### src/rtl/l1_l2_miss_arbiter.sv
// l1_l2_miss_arbiter: round-robin block-miss arbiter between the L1I/L1D miss ports and the L2 port.
module l1_l2_miss_arbiter #(
  parameter int BLOCK_WORDS = 4,
  parameter int BW_ADD      = 24
) (
  input  logic              clock_i,
  input  logic              reset_i,
  input  logic              l1i_req_i,
  input  logic              l1i_rw_i,
  input  logic [BW_ADD-1:0] l1i_add_i,
  input  logic [31:0]       l1i_data_i,
  output logic              l1i_take_o,
  output logic [31:0]       l1i_data_o,
  output logic              l1i_valid_o,
  output logic              l1i_done_o,
  input  logic              l1d_req_i,
  input  logic              l1d_rw_i,
  input  logic [BW_ADD-1:0] l1d_add_i,
  input  logic [31:0]       l1d_data_i,
  output logic              l1d_take_o,
  output logic [31:0]       l1d_data_o,
  output logic              l1d_valid_o,
  output logic              l1d_done_o,
  output logic              l2_req_o,
  output logic              l2_rw_o,
  output logic [BW_ADD-1:0] l2_add_o,
  output logic [31:0]       l2_data_o,
  input  logic              l2_write_ready_i,
  input  logic [31:0]       l2_data_i,
  input  logic              l2_valid_i,
  input  logic              l2_done_i,
  output logic              err_o
);
  localparam int CW = $clog2(BLOCK_WORDS) + 1;
  localparam logic [CW-1:0] FULL = CW'(BLOCK_WORDS);
  localparam logic [1:0] IDLE = 2'd0, XFER = 2'd1, DONE = 2'd2;
  logic [1:0]        r_state;
  logic              r_sel, r_rw, r_last, r_err, r_i_valid, r_d_valid;
  logic [BW_ADD-1:0] r_add;
  logic [CW-1:0]     r_cnt;
  logic [31:0]       r_i_data, r_d_data;
  logic              w_xfer, w_room, w_take, w_fill, w_gnt_d;
  logic [CW-1:0]     w_cnt_nxt;
  assign w_xfer    = r_state == XFER;
  assign w_room    = r_cnt < FULL;
  assign w_take    = w_xfer & r_rw & w_room & l2_write_ready_i;
  assign w_fill    = w_xfer & ~r_rw & w_room & l2_valid_i;
  assign w_cnt_nxt = r_cnt + CW'(w_take | w_fill);
  // r_last = 1 means D was served last, so I wins a tie
  assign w_gnt_d   = l1d_req_i & (~l1i_req_i | ~r_last);
  always_ff @(posedge clock_i) begin
    if (reset_i) begin
      r_state   <= IDLE;
      r_sel     <= 1'b0;
      r_rw      <= 1'b0;
      r_last    <= 1'b1;
      r_err     <= 1'b0;
      r_add     <= '0;
      r_cnt     <= '0;
      r_i_data  <= '0;
      r_d_data  <= '0;
      r_i_valid <= 1'b0;
      r_d_valid <= 1'b0;
    end else begin
      r_i_valid <= w_fill & ~r_sel;
      r_d_valid <= w_fill & r_sel;
      if (w_fill & ~r_sel) r_i_data <= l2_data_i;
      if (w_fill & r_sel) r_d_data <= l2_data_i;
      if (r_state == IDLE && (l1i_req_i | l1d_req_i)) begin
        r_state <= XFER;
        r_sel   <= w_gnt_d;
        r_rw    <= w_gnt_d ? l1d_rw_i : l1i_rw_i;
        r_add   <= w_gnt_d ? l1d_add_i : l1i_add_i;
      end
      if (w_xfer) begin
        r_cnt <= w_cnt_nxt;
        if (l2_done_i) r_state <= DONE;
      end
      if (r_state == DONE) begin
        r_state <= IDLE;
        r_last  <= r_sel;
        r_cnt   <= '0;
      end
      if ((w_xfer & l2_done_i & (w_cnt_nxt != FULL)) | (w_xfer & ~r_rw & l2_valid_i & ~w_room))
        r_err <= 1'b1;
    end
  end
  assign l2_req_o    = w_xfer;
  assign l2_rw_o     = r_rw;
  assign l2_add_o    = r_add;
  assign l2_data_o   = (w_xfer & r_rw) ? (r_sel ? l1d_data_i : l1i_data_i) : 32'd0;
  assign l1i_take_o  = w_take & ~r_sel;
  assign l1d_take_o  = w_take & r_sel;
  assign l1i_data_o  = r_i_data;
  assign l1d_data_o  = r_d_data;
  assign l1i_valid_o = r_i_valid;
  assign l1d_valid_o = r_d_valid;
  assign l1i_done_o  = (r_state == DONE) & ~r_sel;
  assign l1d_done_o  = (r_state == DONE) & r_sel;
  assign err_o       = r_err;
endmodule

### config.mk
export PLATFORM = asap7
export DESIGN_NAME = l1_l2_miss_arbiter
export DESIGN_NICKNAME = d
export VERILOG_FILES = /design/src/rtl/l1_l2_miss_arbiter.sv
export SDC_FILE = /design/constraint.sdc
export NUM_CORES = 1
export LEC_CHECK = 0
export BUFFER_PORTS_ARGS = -buffer_cell BUFx2_ASAP7_75t_R
export CAP_MARGIN = 10
export CORE_ASPECT_RATIO = 1.1
export CORE_MARGIN = 1
export CORE_UTILIZATION = 50
export CORNER = TC
export DETAILED_ROUTE_END_ITERATION = 7
export PLACE_DENSITY = 0.93
export SLEW_MARGIN = 40
export SYNTH_ARGS = -nofsm -noshare
export SYNTH_HDL_FRONTEND = slang
export SYNTH_SLANG_ARGS = --single-unit
### constraint.sdc
# times in ps, capacitances in fF
create_clock -name clock_i -period 375 [get_ports clock_i]
set_input_delay 37.5 -clock clock_i [delete_from_list [all_inputs] [get_ports clock_i]]
set_output_delay 37.5 -clock clock_i [all_outputs]
set_load 1 [all_outputs]
### asap7_excerpts/config.mk
# Excerpt of asap7/config.mk
# The design's config.mk overrides what is set with ?=.
export DONT_USE_CELLS          = *x1p*_ASAP7* *xp*_ASAP7*
export DONT_USE_CELLS          += SDF* ICG*
export IO_PLACER_H             ?= M4
export IO_PLACER_V             ?= M5
export PLACE_DENSITY ?= 0.60
export MIN_ROUTING_LAYER       ?= M2
export MIN_CLK_ROUTING_LAYER   ?= M4
export MAX_ROUTING_LAYER       ?= M7
### asap7_excerpts/tech.lef
# Excerpt of asap7/lef/asap7_tech_1x_201209.lef
LAYER M1
  TYPE ROUTING ;
  DIRECTION VERTICAL ;
  PITCH 0.036 ;
  WIDTH 0.018 ;
END M1
LAYER M2
  TYPE ROUTING ;
  DIRECTION HORIZONTAL ;
  WIDTH 0.018 ;
  PITCH 0.045 0.036 ;
END M2
LAYER M3
  TYPE ROUTING ;
  DIRECTION VERTICAL ;
  PITCH 0.036 ;
  WIDTH 0.018 ;
END M3
LAYER M4
  TYPE ROUTING ;
  DIRECTION HORIZONTAL ;
  PITCH 0.048 ;
  WIDTH 0.024 ;
END M4
LAYER M5
  TYPE ROUTING ;
  DIRECTION VERTICAL ;
  PITCH 0.048 ;
  WIDTH 0.024 ;
END M5
LAYER M6
  TYPE ROUTING ;
  DIRECTION HORIZONTAL ;
  PITCH 0.064 ;
  WIDTH 0.032 ;
END M6
LAYER M7
  TYPE ROUTING ;
  DIRECTION VERTICAL ;
  PITCH 0.064 ;
  WIDTH 0.032 ;
  TYPE ROUTING ;
  DIRECTION VERTICAL ;
END M7
# Excerpt of asap7/lef/asap7sc7p5t_28_R_1x_220121a.lef
SITE asap7sc7p5t
  CLASS CORE ;
  SIZE 0.054 BY 0.270 ;
END asap7sc7p5t
### asap7_excerpts/setRC.tcl
# Excerpt of asap7/setRC.tcl
# kohm/um and fF/um, for estimates until the routed wires are extracted.
set_layer_rc -layer M2 -resistance 4.62311E-02 -capacitance 1.84542E-01
set_layer_rc -layer M3 -resistance 3.63251E-02 -capacitance 1.53955E-01
set_layer_rc -layer M4 -resistance 2.03083E-02 -capacitance 1.89434E-01
set_layer_rc -layer M5 -resistance 1.93005E-02 -capacitance 1.71593E-01
set_layer_rc -layer M6 -resistance 1.18619E-02 -capacitance 1.76146E-01
set_layer_rc -layer M7 -resistance 1.25311E-02 -capacitance 1.47030E-01
set_wire_rc -signal -resistance 3.23151E-02 -capacitance 1.73323E-01
set_wire_rc -clock -resistance 5.13971E-02 -capacitance 1.44549E-01
### asap7_excerpts/cells.lib
/* An excerpt, not the whole library; the values are those that the flow read. Cells: for some kinds
   of gate, the type with the most instances after synthesis of the first run. It also covers part
   of the worst setup path after synthesis of the first run. Some of that path's arcs have their
   delay table, in full. Further tables are examples, with their first few index points only. All
   files have the units and conditions of the first. Other cells, attributes and tables are omitted.
   */
/* asap7/lib/NLDM/asap7sc7p5t_INVBUF_RVT_TT_nldm_220122.lib.gz */
library (asap7sc7p5t_INVBUF_RVT_TT_nldm_211120) {
  delay_model : table_lookup;
  capacitive_load_unit (1,ff);
  leakage_power_unit : "1pW";
  time_unit : "1ps";
  voltage_unit : "1V";
  nom_temperature : 25;
  nom_voltage : 0.7;
  operating_conditions (PVT_0P7V_25C) {
    process : 1;
    temperature : 25;
    voltage : 0.7;
  }
  cell (INVx1_ASAP7_75t_R) {
    area : 0.04374;
    leakage_power () {
      value : 51.1588;
    }
    pin (Y) {
      direction : output;
      function : "!A";
    }
    pin (A) {
      direction : input;
      capacitance : 0.619928;
    }
  }
}
/* asap7/lib/NLDM/asap7sc7p5t_OA_RVT_TT_nldm_211120.lib.gz */
library (asap7sc7p5t_OA_RVT_TT_nldm_211120) {
  power_lut_template (power_template_7x7_x1) {
    variable_1 : input_transition_time;
    variable_2 : total_output_net_capacitance;
  }
  cell (OA211x2_ASAP7_75t_R) {
    area : 0.11664;
    leakage_power () {
      value : 158.446;
    }
    pin (Y) {
      direction : output;
      function : "(A1 * B * C) + (A2 * B * C)";
      internal_power () {
        related_pin : "C";
        when : "(!A1 * A2 * B)";
        rise_power (power_template_7x7_x1) {
          index_1 ("5, 10, 20");
          index_2 ("1.44, 2.88, 5.76");
          values ( \
            "0.182451, 0.188444, 0.196101", \
            "0.18054, 0.186668, 0.194851", \
            "0.179179, 0.184837, 0.192528" \
          );
        }
      }
    }
    pin (A1) {
      direction : input;
      capacitance : 0.488092;
    }
    pin (A2) {
      direction : input;
      capacitance : 0.516908;
    }
    pin (B) {
      direction : input;
      capacitance : 0.393812;
    }
    pin (C) {
      direction : input;
      capacitance : 0.404454;
    }
  }
}
/* asap7/lib/NLDM/asap7sc7p5t_SEQ_RVT_TT_nldm_220123.lib */
library (asap7sc7p5t_SEQ_RVT_TT_nldm_220123) {
  power_lut_template (passive_power_template_7x1) {
    variable_1 : input_transition_time;
  }
  cell (DFFHQNx1_ASAP7_75t_R) {
    area : 0.2916;
    leakage_power () {
      value : 229.737;
    }
    pin (QN) {
      direction : output;
      function : "IQN";
    }
    pin (CLK) {
      direction : input;
      capacitance : 0.474736;
      internal_power () {
        when : "(!D * !QN)";
        fall_power (passive_power_template_7x1) {
          index_1 ("5, 10");
          values ( \
            "0.573837, 0.570405" \
          );
        }
      }
    }
    pin (D) {
      direction : input;
      capacitance : 0.558822;
    }
    ff (IQN,IQNN) {
      clocked_on : "CLK";
      next_state : "!D";
    }
  }
}
/* asap7/lib/NLDM/asap7sc7p5t_SIMPLE_RVT_TT_nldm_211120.lib.gz */
library (asap7sc7p5t_SIMPLE_RVT_TT_nldm_211120) {
  lu_table_template (delay_template_7x7_x1) {
    variable_1 : input_net_transition;
    variable_2 : total_output_net_capacitance;
  }
  cell (AND2x2_ASAP7_75t_R) {
    area : 0.08748;
    leakage_power () {
      value : 149.786;
    }
    pin (Y) {
      direction : output;
      function : "(A * B)";
    }
    pin (A) {
      direction : input;
      capacitance : 0.483326;
    }
    pin (B) {
      direction : input;
      capacitance : 0.526322;
    }
  }
  cell (NAND2x1_ASAP7_75t_R) {
    area : 0.08748;
    pin (Y) {
      direction : output;
      function : "(!A) + (!B)";
      timing () {
        related_pin : "B";
        timing_sense : negative_unate;
        timing_type : combinational;
        cell_rise (delay_template_7x7_x1) {
          index_1 ("5, 10, 20, 40, 80, 160, 320");
          index_2 ("0.72, 1.44, 2.88, 5.76, 11.52, 23.04, 46.08");
          values ( \
            "8.419, 11.4826, 17.3441, 28.825, 51.5979, 97.0323, 187.847", \
            "10.162, 13.1686, 19.0423, 30.5922, 53.3917, 98.8044, 189.635", \
            "13.3084, 16.7799, 22.6515, 34.1504, 57.0868, 102.469, 193.251", \
            "17.7759, 22.5123, 29.8862, 41.8162, 64.6018, 110.272, 200.694", \
            "24.1527, 30.6965, 40.686, 55.8825, 79.3889, 124.63, 215.237", \
            "33.4962, 42.2914, 56.0224, 77.1194, 108.249, 155.287, 246.146", \
            "47.5216, 58.9688, 78.0247, 106.629, 149.89, 212.137, 307.112" \
          );
        }
      }
    }
    pin (A) {
      direction : input;
      capacitance : 0.990183;
    }
    pin (B) {
      direction : input;
      capacitance : 0.990331;
    }
  }
  cell (OR5x1_ASAP7_75t_R) {
    area : 0.11664;
    pin (Y) {
      direction : output;
      function : "(A) + (B) + (C) + (D) + (E)";
      timing () {
        related_pin : "B";
        timing_sense : positive_unate;
        timing_type : combinational;
        cell_fall (delay_template_7x7_x1) {
          index_1 ("5, 10, 20, 40, 80, 160, 320");
          index_2 ("0.72, 1.44, 2.88, 5.76, 11.52, 23.04, 46.08");
          values ( \
            "40.2912, 44.8073, 52.0783, 63.9474, 84.4972, 122.653, 197.505", \
            "41.3453, 45.8883, 53.1285, 65.0112, 85.5596, 123.711, 198.561", \
            "43.4673, 48.015, 55.2629, 67.1346, 87.6673, 125.863, 200.691", \
            "47.8563, 52.3407, 59.5825, 71.4489, 92.0036, 130.148, 205.004", \
            "55.5851, 60.2643, 67.7799, 79.8665, 100.514, 138.732, 213.563", \
            "67.1004, 71.9537, 79.4567, 91.8224, 112.855, 151.625, 226.544", \
            "84.306, 89.5504, 97.5761, 110.228, 131.456, 170.203, 245.729" \
          );
        }
      }
    }
    pin (A) {
      direction : input;
      capacitance : 0.516661;
    }
    pin (B) {
      direction : input;
      capacitance : 0.469667;
    }
    pin (C) {
      direction : input;
      capacitance : 0.468006;
    }
    pin (D) {
      direction : input;
      capacitance : 0.468636;
    }
    pin (E) {
      direction : input;
      capacitance : 0.505944;
    }
  }
}
# Cells and area after synthesis of the first run, for the excerpt's cell types
[synth_cells_by_type]
columns = ["lib_cell", "n", "area_um2"]
rows = [
  ["DFFHQNx1", 99, 28.868],
  ["INVx1", 99, 4.330],
  ["OA211x2", 90, 10.498],
  ["AND2x2", 67, 5.861],
  ["NAND2x1", 67, 5.861],
  ["OR5x1", 2, 0.233],
  ["other types (17)", 190, 18.633],
  ["total", 614, 74.285],
]

# Slew, load and delay along the worst setup path after synthesis of the first run
# No wires, ideal clock.
[synth_launch]
kind = "register to register"
launch_clk_at_ps = 0.0
[synth_arcs]
columns = ["lib_cell", "arc", "edges", "input_transition_ps", "load_fF", "cell_delay_ps"]
rows = [
  ["DFFHQNx1", "CLK -> QN", "rise -> rise", 0.0, 1.00, 47.1],
  ["BUFx4f", "A -> Y", "rise -> rise", 20.6, 5.67, 24.8],
  ["INVx2", "A -> Y", "rise -> fall", 16.6, 4.81, 15.3],
  ["OR5x1", "B -> Y", "fall -> fall", 19.1, 1.20, 46.3],
  ["BUFx6f", "A -> Y", "fall -> fall", 19.8, 8.99, 25.5],
  ["BUFx6f", "A -> Y", "fall -> fall", 15.0, 9.90, 24.4],
  ["NAND2x1", "B -> Y", "fall -> rise", 16.0, 0.39, 10.6],
  ["OA211x2", "B -> Y", "rise -> rise", 14.8, 0.56, 26.8],
]
[synth_path_end]
arrival_time_ps = 220.7
required_time_ps = 354.9
slack_ps = 134.2

==> impl_metrics.prom, run 1 <==
# TYPE chip_impl_metric gauge
chip_impl_info{name="outcome",value="finished, final reports clean"} 1
chip_impl_metric{name="post_route_setup_tns",unit="ps"} 0
chip_impl_info{name="hold_path_end",value="l2_add_o[18]"} 1
chip_impl_info{name="slowest_stage_cell_crit_path",value="DFFHQNx1"} 1
chip_impl_metric{name="path_clk_slew",unit="ps"} 28
chip_impl_metric{name="final_slew_violations",unit=""} 0
chip_impl_metric{name="cellLeakagePower",unit="uW"} 0.0947
chip_impl_metric{name="yosys_warnings",unit=""} 1
chip_impl_info{name="largest_family_of_logic_cells_by_synthesized_area",value="compound AO/OA/AOI/OAI gates"} 1
chip_impl_info{name="timing.rr.end",value="l1i_data_o[28]"} 1
chip_impl_metric{name="final_antenna_net_count",unit=""} 0
chip_impl_metric{name="syn_to_layout_area_delta",unit="%"} 34.6
chip_impl_metric{name="postSynthCellCount",unit=""} 614
chip_impl_metric{name="rr_worst_depth",unit=""} 5
chip_impl_metric{name="power.share.clock",unit="%"} 22.8
chip_impl_info{name="biggest_area_consumer_among_synthesized_cells",value="DFFHQNx1"} 1
chip_impl_metric{name="timing.critical_path.fanout_max",unit=""} 19
chip_impl_metric{name="post_drt_wl_per_cell",unit="um"} 1.94
chip_impl_metric{name="synth_top_area_share",unit="%"} 38.9
chip_impl_metric{name="gpl.final_weighted_congestion",unit=""} 0.560
chip_impl_metric{name="grt.total_usage",unit="%"} 11.3
chip_impl_metric{name="via_per_inst",unit=""} 6.70
chip_impl_metric{name="grt.overflow.total",unit=""} 0
chip_impl_metric{name="critPathMaxStageDelay",unit="ps"} 72
chip_impl_metric{name="internal_power",unit="uW"} 519
chip_impl_info{name="end_kind",value="primary output"} 1
chip_impl_metric{name="fin_nets",unit=""} 1079
chip_impl_metric{name="post_synth_fa_ha_maj_area_fraction",unit="%"} 0
chip_impl_metric{name="start_util",unit="%"} 50.7
chip_impl_metric{name="cp_num_buf_inv",unit=""} 3
chip_impl_metric{name="maxSlewHeadroom",unit="%"} 48.2
chip_impl_metric{name="required",unit="ps"} 338
chip_impl_metric{name="post_synth_and_or_nand_nor_area_fraction",unit="%"} 18.3
chip_impl_metric{name="power.net_switching",unit="uW"} 207
chip_impl_metric{name="timing.final.crit_period",unit="ps"} 356
chip_impl_metric{name="via_count",unit=""} 6863
chip_impl_metric{name="m2Wirelength",unit="um"} 649
chip_impl_metric{name="drc_errors",unit=""} 0
chip_impl_info{name="r2r_start",value="r_state[1]"} 1
chip_impl_metric{name="maximum_ir_drop_on_the_vdd_rail",unit="uV"} 2270
chip_impl_info{name="crit_path_cell_chain",value="INVx1 > AND3x2 > BUFx6f > AND2x2 > BUFx2"} 1
chip_impl_metric{name="rows",unit=""} 47
chip_impl_metric{name="critical_path_arrival",unit="ps"} 318
chip_impl_info{name="cts_root_buffer",value="BUFx4"} 1
chip_impl_info{name="min-delay-path-class",value="input port to flop"} 1
chip_impl_metric{name="skew",unit="ps"} 3.86
chip_impl_metric{name="ff2ff_setup_slack",unit="ps"} 60
chip_impl_metric{name="fp.dieArea",unit="um^2"} 201
chip_impl_metric{name="clock.fmax",unit="MHz"} 2810
chip_impl_metric{name="detail_route.wirelength",unit="mm"} 1.99
chip_impl_metric{name="postSynthRegisterBits",unit=""} 99
chip_impl_metric{name="core_region_area",unit="um^2"} 147
chip_impl_metric{name="cts_inserted_buffers",unit=""} 9
chip_impl_info{name="yosys_most_used_dff",value="DFFHQNx1"} 1
chip_impl_metric{name="tritoncts_sinks",unit=""} 99
chip_impl_metric{name="io_buffer_count",unit=""} 281
chip_impl_metric{name="timing.final.setup_violations",unit=""} 0
chip_impl_metric{name="synth_compound_gate_area_share",unit="%"} 30.7
chip_impl_metric{name="syn-mean-instance-area",unit="um^2"} 0.121
chip_impl_metric{name="tightest_slew",unit="ps"} 166
chip_impl_metric{name="first_global_vias",unit=""} 6191
chip_impl_metric{name="power.switching_fraction",unit="%"} 28.5
chip_impl_metric{name="mappedNetlistArea",unit="um^2"} 74.3
chip_impl_metric{name="synth_cell_types",unit=""} 23
chip_impl_info{name="tritoncts",value="built"} 1
chip_impl_metric{name="wire_length_of_the_first_global_routing_pass",unit="mm"} 2.93
chip_impl_info{name="setup.worst_path.start_class",value="flop"} 1
chip_impl_metric{name="max-cap-violations",unit=""} 0
chip_impl_info{name="ys_top_cells_by_count",value="DFFHQNx1, INVx1, OA211x2"} 1
chip_impl_metric{name="clock_latency",unit="ps"} 65
chip_impl_metric{name="combPwrFrac",unit="%"} 27.9
chip_impl_metric{name="power-per-cell-area",unit="mW/mm^2"} 7260
chip_impl_metric{name="dp.final_hpwl",unit="mm"} 1.41
chip_impl_metric{name="cts-root-to-sink-buffers",unit=""} 2
chip_impl_metric{name="m4_length",unit="um"} 280
chip_impl_metric{name="synth_xor_area_share",unit="%"} 0
chip_impl_metric{name="detailroute.wirelength.m3",unit="um"} 898
chip_impl_metric{name="total_power",unit="uW"} 726
chip_impl_metric{name="detailedRoute.firstIterationViolations",unit=""} 139
chip_impl_metric{name="part_of_the_total_power_dissipated_in_sequential_elements",unit="%"} 49.3
chip_impl_metric{name="ioPinCount",unit=""} 282
chip_impl_metric{name="cts_max_level",unit=""} 3
chip_impl_info{name="timing.setup.critical_path_class",value="flop to primary output"} 1
chip_impl_metric{name="worst_hold_path.num_cells",unit=""} 4
chip_impl_metric{name="floorplan.die.height",unit="um"} 14.8
chip_impl_info{name="worstHoldStart",value="l1i_add_i[18]"} 1
chip_impl_metric{name="post_route_cells_drive_above_1_share",unit="%"} 57.0
chip_impl_metric{name="net_count_synth",unit=""} 767
chip_impl_metric{name="grt_start_max_net_pins",unit=""} 66
chip_impl_info{name="setup_repair_after_global_routing_missed_its_margin",value="false"} 1
chip_impl_metric{name="ys_seq_area_share",unit="%"} 38.9
chip_impl_metric{name="layout_worst_path_cycle_share",unit="%"} 94.9
chip_impl_metric{name="post-cts-setup-buffer-count",unit=""} 0
chip_impl_info{name="critical_path.top_delay_family",value="buffers and inverters"} 1
chip_impl_metric{name="diode_insertion_count_for_antenna_repair",unit=""} 0
chip_impl_metric{name="final_hold_viol_count",unit=""} 0
chip_impl_metric{name="async_reset_ff_share",unit="%"} 0
chip_impl_info{name="synth_area_leaders",value="DFFHQNx1, OA211x2, AOI21x1, AND2x2, NAND2x1"} 1
chip_impl_metric{name="floorplan.die.width",unit="um"} 13.6
chip_impl_metric{name="drt_pass1_iterations",unit=""} 4
[logic make-up (layout without fill, tap and decap cells)]
family / count (synthesis) / count (layout)
buf+inv: 151 / 467
flops: 99 / 99
simple gates: 153 / 153
compound gates: 211 / 211
[state kept, by name, indices dropped and copies added (netlist names)]
register     count
r_state          2
l1i_valid_o      1
l1i_data_o      32
r_last           1
err_o            1
l1d_data_o      32
l2_rw_o          1
l1d_valid_o      1
r_sel            1
l2_add_o        24
r_cnt            3
[area by class of cell]
class	count	area (um^2)
sequential	99	28.9
clock buffer	14	1.41
fill	714	46.7
inverter	101	4.45
clock inverter	1	0.102
tap	94	2.74
multi-input combinational	364	36.4
timing repair buffer	351	26.0
[timing repair]
item,4_1_cts,5_1_grt
hold endpoints to repair,26,63
hold buffers,26,32
endpoints found under the setup margin,0,19
resized for setup,0,1
[power groups by stage]
stage                     sequential (uW)  combinational [uW]  clock [uW]
final                                 358                 203         166
after global routing                  359                 212         175
after CTS                             358                 193         167
after detailed placement              371                 188           0
after global placement                371                 186           0
after floorplan                       368                 131           0
[placed cells by master, fill, tap and decap left out, types with 2 or more instances in the layout]
cell and count:
AND4x1 5, BUFx4 9, AO21x1 62, AOI21x1 51, INVx2 2, NAND2x1 67
BUFx3 7, NOR2x1 2, AND3x1 7, OR5x1 2, DFFHQNx1 99, OAI21x1 2
INVx1 99, OA211x2 90, BUFx6f 4, AND2x2 67, BUFx2 343, OA21x2 4
[per-layer routing]
layer / share of wire, % / global-route usage, % / up-vias
M7: 0 / 0 / -
M6: 0 / 0 / 0
M5: 8.1 / 5.20 / 0
M4: 14 / 5.41 / 194
M3: 45 / 21.0 / 592
M2: 33 / 24.1 / 3430
M1: - / - / 2647
[worst max path at each step]
stage / depth (start not counted) / slack (ps) / to / start
floorplan: 7 / 134 / l1i_data_o[31] / r_sel
global placement: 5 / 77 / l2_data_o[13] / r_state[0]
detailed placement: 4 / 75 / l1i_data_o[20] / reset_i
CTS: 5 / 1 / l2_data_o[22] / r_state[0]
global route: 5 / 4 / l2_data_o[8] / r_state[0]
finish: 5 / 19 / l2_data_o[22] / r_state[0]
[per-stage QoR]
step                worst slack [ps]  cell area, um^2  hold WS (ps)  utilization, %  cells
finish                          19.1              100          8.03            68.2   1024
global route                    4.14              100          4.87            68.2   1024
CTS                             1.16             97.4         0.135            66.4    990
detailed placement              75.3             94.0          64.2            64.1    949
global placement                77.5             94.0          63.7            64.1    949
floorplan                        134             74.3          45.8               -    614
[worst min-delay path, delay by kind of cell]
kind | cells | cell delay, ps
buf+inv | 2 | 33
compound gates | 2 | 20
Note: power is estimated with default switching activity, not from simulation.
==> run 2: changes to the inputs <==
PLACE_DENSITY = not set   (was 0.93)
PLACE_DENSITY_LB_ADDON = 0.3   (was not set)
REMOVE_ABC_BUFFERS = 1   (was not set)
==> run 2 against run 1 <==
Final cell count is 0.20% higher. Clock skew hardly changed. Sequential share of layout area down 0.35 points. Sequential power about the same. Worst setup slack better by 5.5 ps. Highest routed layer unchanged.
==> impl_metrics.prom, run 2 (synthesis results as in run 1) <==
# TYPE chip_impl_metric gauge
chip_impl_metric{name="maxSlewHeadroom",unit="%"} 44.9
chip_impl_metric{name="fp.dieArea",unit="um^2"} 201
chip_impl_metric{name="gpl.final_weighted_congestion",unit=""} 0.585
chip_impl_metric{name="drc_errors",unit=""} 0
chip_impl_metric{name="fin_cells",unit=""} 1026
chip_impl_metric{name="via_count",unit=""} 6709
chip_impl_info{name="timing.setup.critical_path_class",value="flop to primary output"} 1
chip_impl_info{name="end_kind",value="primary output"} 1
chip_impl_metric{name="required",unit="ps"} 338
chip_impl_info{name="tritoncts",value="built"} 1
chip_impl_metric{name="post_route_cells_drive_above_1_share",unit="%"} 57.0
chip_impl_metric{name="core_region_area",unit="um^2"} 147
chip_impl_metric{name="tightest_slew",unit="ps"} 176
chip_impl_metric{name="power.net_switching",unit="uW"} 226
chip_impl_metric{name="diode_insertion_count_for_antenna_repair",unit=""} 0
chip_impl_metric{name="grt_start_max_net_pins",unit=""} 66
chip_impl_metric{name="syn_to_layout_area_delta",unit="%"} 36.2
chip_impl_metric{name="area_occupied_by_multi_input_gates",unit="um^2"} 36.4
chip_impl_metric{name="cellLeakagePower",unit="uW"} 0.0955
chip_impl_metric{name="clock.fmax",unit="MHz"} 2850
chip_impl_metric{name="combPwrFrac",unit="%"} 26.5
chip_impl_metric{name="power.share.clock",unit="%"} 26.8
chip_impl_metric{name="m2Wirelength",unit="um"} 630
chip_impl_metric{name="io_buffer_count",unit=""} 281
chip_impl_info{name="outcome",value="finished, final reports clean"} 1
chip_impl_metric{name="critical_path_arrival",unit="ps"} 313
chip_impl_metric{name="power-per-cell-area",unit="mW/mm^2"} 7550
chip_impl_metric{name="detail_route.wirelength",unit="mm"} 1.93
chip_impl_metric{name="maximum_ir_drop_on_the_vdd_rail",unit="uV"} 2750
chip_impl_metric{name="path_clk_slew",unit="ps"} 32
chip_impl_metric{name="via_per_inst",unit=""} 6.54
chip_impl_info{name="min-delay-path-class",value="input port to flop"} 1
chip_impl_metric{name="grt.overflow.total",unit=""} 0
chip_impl_metric{name="first_global_vias",unit=""} 6675
chip_impl_metric{name="floorplan.die.width",unit="um"} 13.6
chip_impl_metric{name="floorplan.die.height",unit="um"} 14.8
chip_impl_metric{name="ioPinCount",unit=""} 282
chip_impl_metric{name="detailroute.wirelength.m3",unit="um"} 864
chip_impl_metric{name="timing.critical_path.fanout_max",unit=""} 34
chip_impl_metric{name="layout_worst_path_cycle_share",unit="%"} 93.4
chip_impl_metric{name="tritoncts_sinks",unit=""} 99
chip_impl_metric{name="detailedRoute.firstIterationViolations",unit=""} 124
chip_impl_info{name="cts_root_buffer",value="BUFx4"} 1
chip_impl_metric{name="internal_power",unit="uW"} 538
chip_impl_metric{name="final_slew_violations",unit=""} 0
chip_impl_metric{name="finalCoreUtilization",unit="%"} 69.0
chip_impl_metric{name="power.switching_fraction",unit="%"} 29.6
chip_impl_info{name="setup.worst_path.start_class",value="flop"} 1
chip_impl_metric{name="n_fill_cell",unit=""} 748
chip_impl_metric{name="cts-root-to-sink-buffers",unit=""} 2
chip_impl_info{name="crit_path_cell_chain",value="INVx1 > AND3x1 > BUFx3 > AND4x1 > BUFx2"} 1
chip_impl_metric{name="drt_pass1_iterations",unit=""} 4
chip_impl_metric{name="critPathMaxStageDelay",unit="ps"} 74
chip_impl_metric{name="grt.total_usage",unit="%"} 11.5
chip_impl_metric{name="final_hold_viol_count",unit=""} 0
chip_impl_metric{name="cts_inserted_buffers",unit=""} 9
chip_impl_metric{name="m4_length",unit="um"} 277
chip_impl_metric{name="fin_nets",unit=""} 1080
chip_impl_metric{name="timing.final.crit_period",unit="ps"} 350
chip_impl_info{name="final_cell_mix",value="BUFx2, INVx1, DFFHQNx1, OA211x2"} 1
chip_impl_metric{name="final_antenna_net_count",unit=""} 0
chip_impl_metric{name="ff_latch_area",unit="um^2"} 28.9
chip_impl_metric{name="skew",unit="ps"} 3.87
chip_impl_metric{name="part_of_the_total_power_dissipated_in_sequential_elements",unit="%"} 46.7
chip_impl_metric{name="cts_max_level",unit=""} 3
chip_impl_info{name="layout.cells.most_common",value="BUFx2"} 1
chip_impl_metric{name="timing.final.setup_violations",unit=""} 0
chip_impl_metric{name="post_drt_wl_per_cell",unit="um"} 1.88
chip_impl_metric{name="start_util",unit="%"} 50.7
chip_impl_metric{name="max-cap-violations",unit=""} 0
chip_impl_metric{name="clock_latency",unit="ps"} 66
chip_impl_metric{name="dpl.cell_count",unit=""} 950
chip_impl_info{name="slowest_stage_cell_crit_path",value="DFFHQNx1"} 1
chip_impl_metric{name="dp.final_hpwl",unit="mm"} 1.42
chip_impl_metric{name="wire_length_of_the_first_global_routing_pass",unit="mm"} 3.04
chip_impl_info{name="setup_repair_after_global_routing_missed_its_margin",value="false"} 1
chip_impl_metric{name="rows",unit=""} 47
-- run 2: changes by cell type in the layout (fill, tap and decap cells not counted), sizes merged --
cell and change:
BUF -2, CKINVDC +3, INV +1
-- run 2: power groups by stage --
stage          clock, uW  sequential [uW]  combinational [uW]
2_1_floorplan          0              371                 116
3_3_place_gp           0              370                 186
3_5_place_dp           0              370                 189
4_1_cts              206              357                 200
5_1_grt              216              358                 212
6_report             204              357                 202
-- run 2: critical path: cells and delay by family, from the launching register on --
| kind | cells | cell delay [ps] |
|---|---|---|
| buf+inv | 3 | 104 |
| flops | 1 | 74 |
| simple gates | 2 | 68 |
-- run 2: cell type report --
cell class,instances,area share [%]
clock buffers,11,1.46
clock inverters,5,1.21
inverters,101,4.39
multi-input cells,364,35.9
flip-flops and latches,99,28.5
well taps,94,2.71
repair buffers,352,25.8
-- run 2: per-stage QoR --
stage	total power, uW	hold WS [ps]	cell area, um^2	setup slack (ps)	TNS, ps
2_1_floorplan	488	32.2	69.7	-158	-7682
6_report	764	5.00	101	24.6	0
4_1_cts	763	0.171	101	22.3	0
3_3_place_gp	556	64.0	94.0	98.7	0
5_1_grt	787	1.56	101	10.2	0
3_5_place_dp	560	64.5	94.0	90.2	0
-- run 2: path summary, 6_finish.rpt --
path	cells after the start	start	slack, ps	end
min reg2reg	2	l2_add_o[6]	65	l2_add_o[6]
min	4	l1i_add_i[23]	5	l2_add_o[23]
max reg2reg	5	r_state[1]	58	l1i_data_o[1]
max	5	r_state[0]	25	l1i_take_o
-- run 2: repair_timing --
action,4_1_cts,5_1_grt
endpoints found under the setup margin,0,0
resized for setup,0,0
setup buffers,0,0
hold buffers,56,2
hold endpoints to repair,82,4
-- run 2: metal layers --
metal,track usage [%],share of wire [%]
M7,0,0
M6,0,0
M5,4.84,8.2
M4,6.66,14
M3,21.7,45
M2,23.7,33
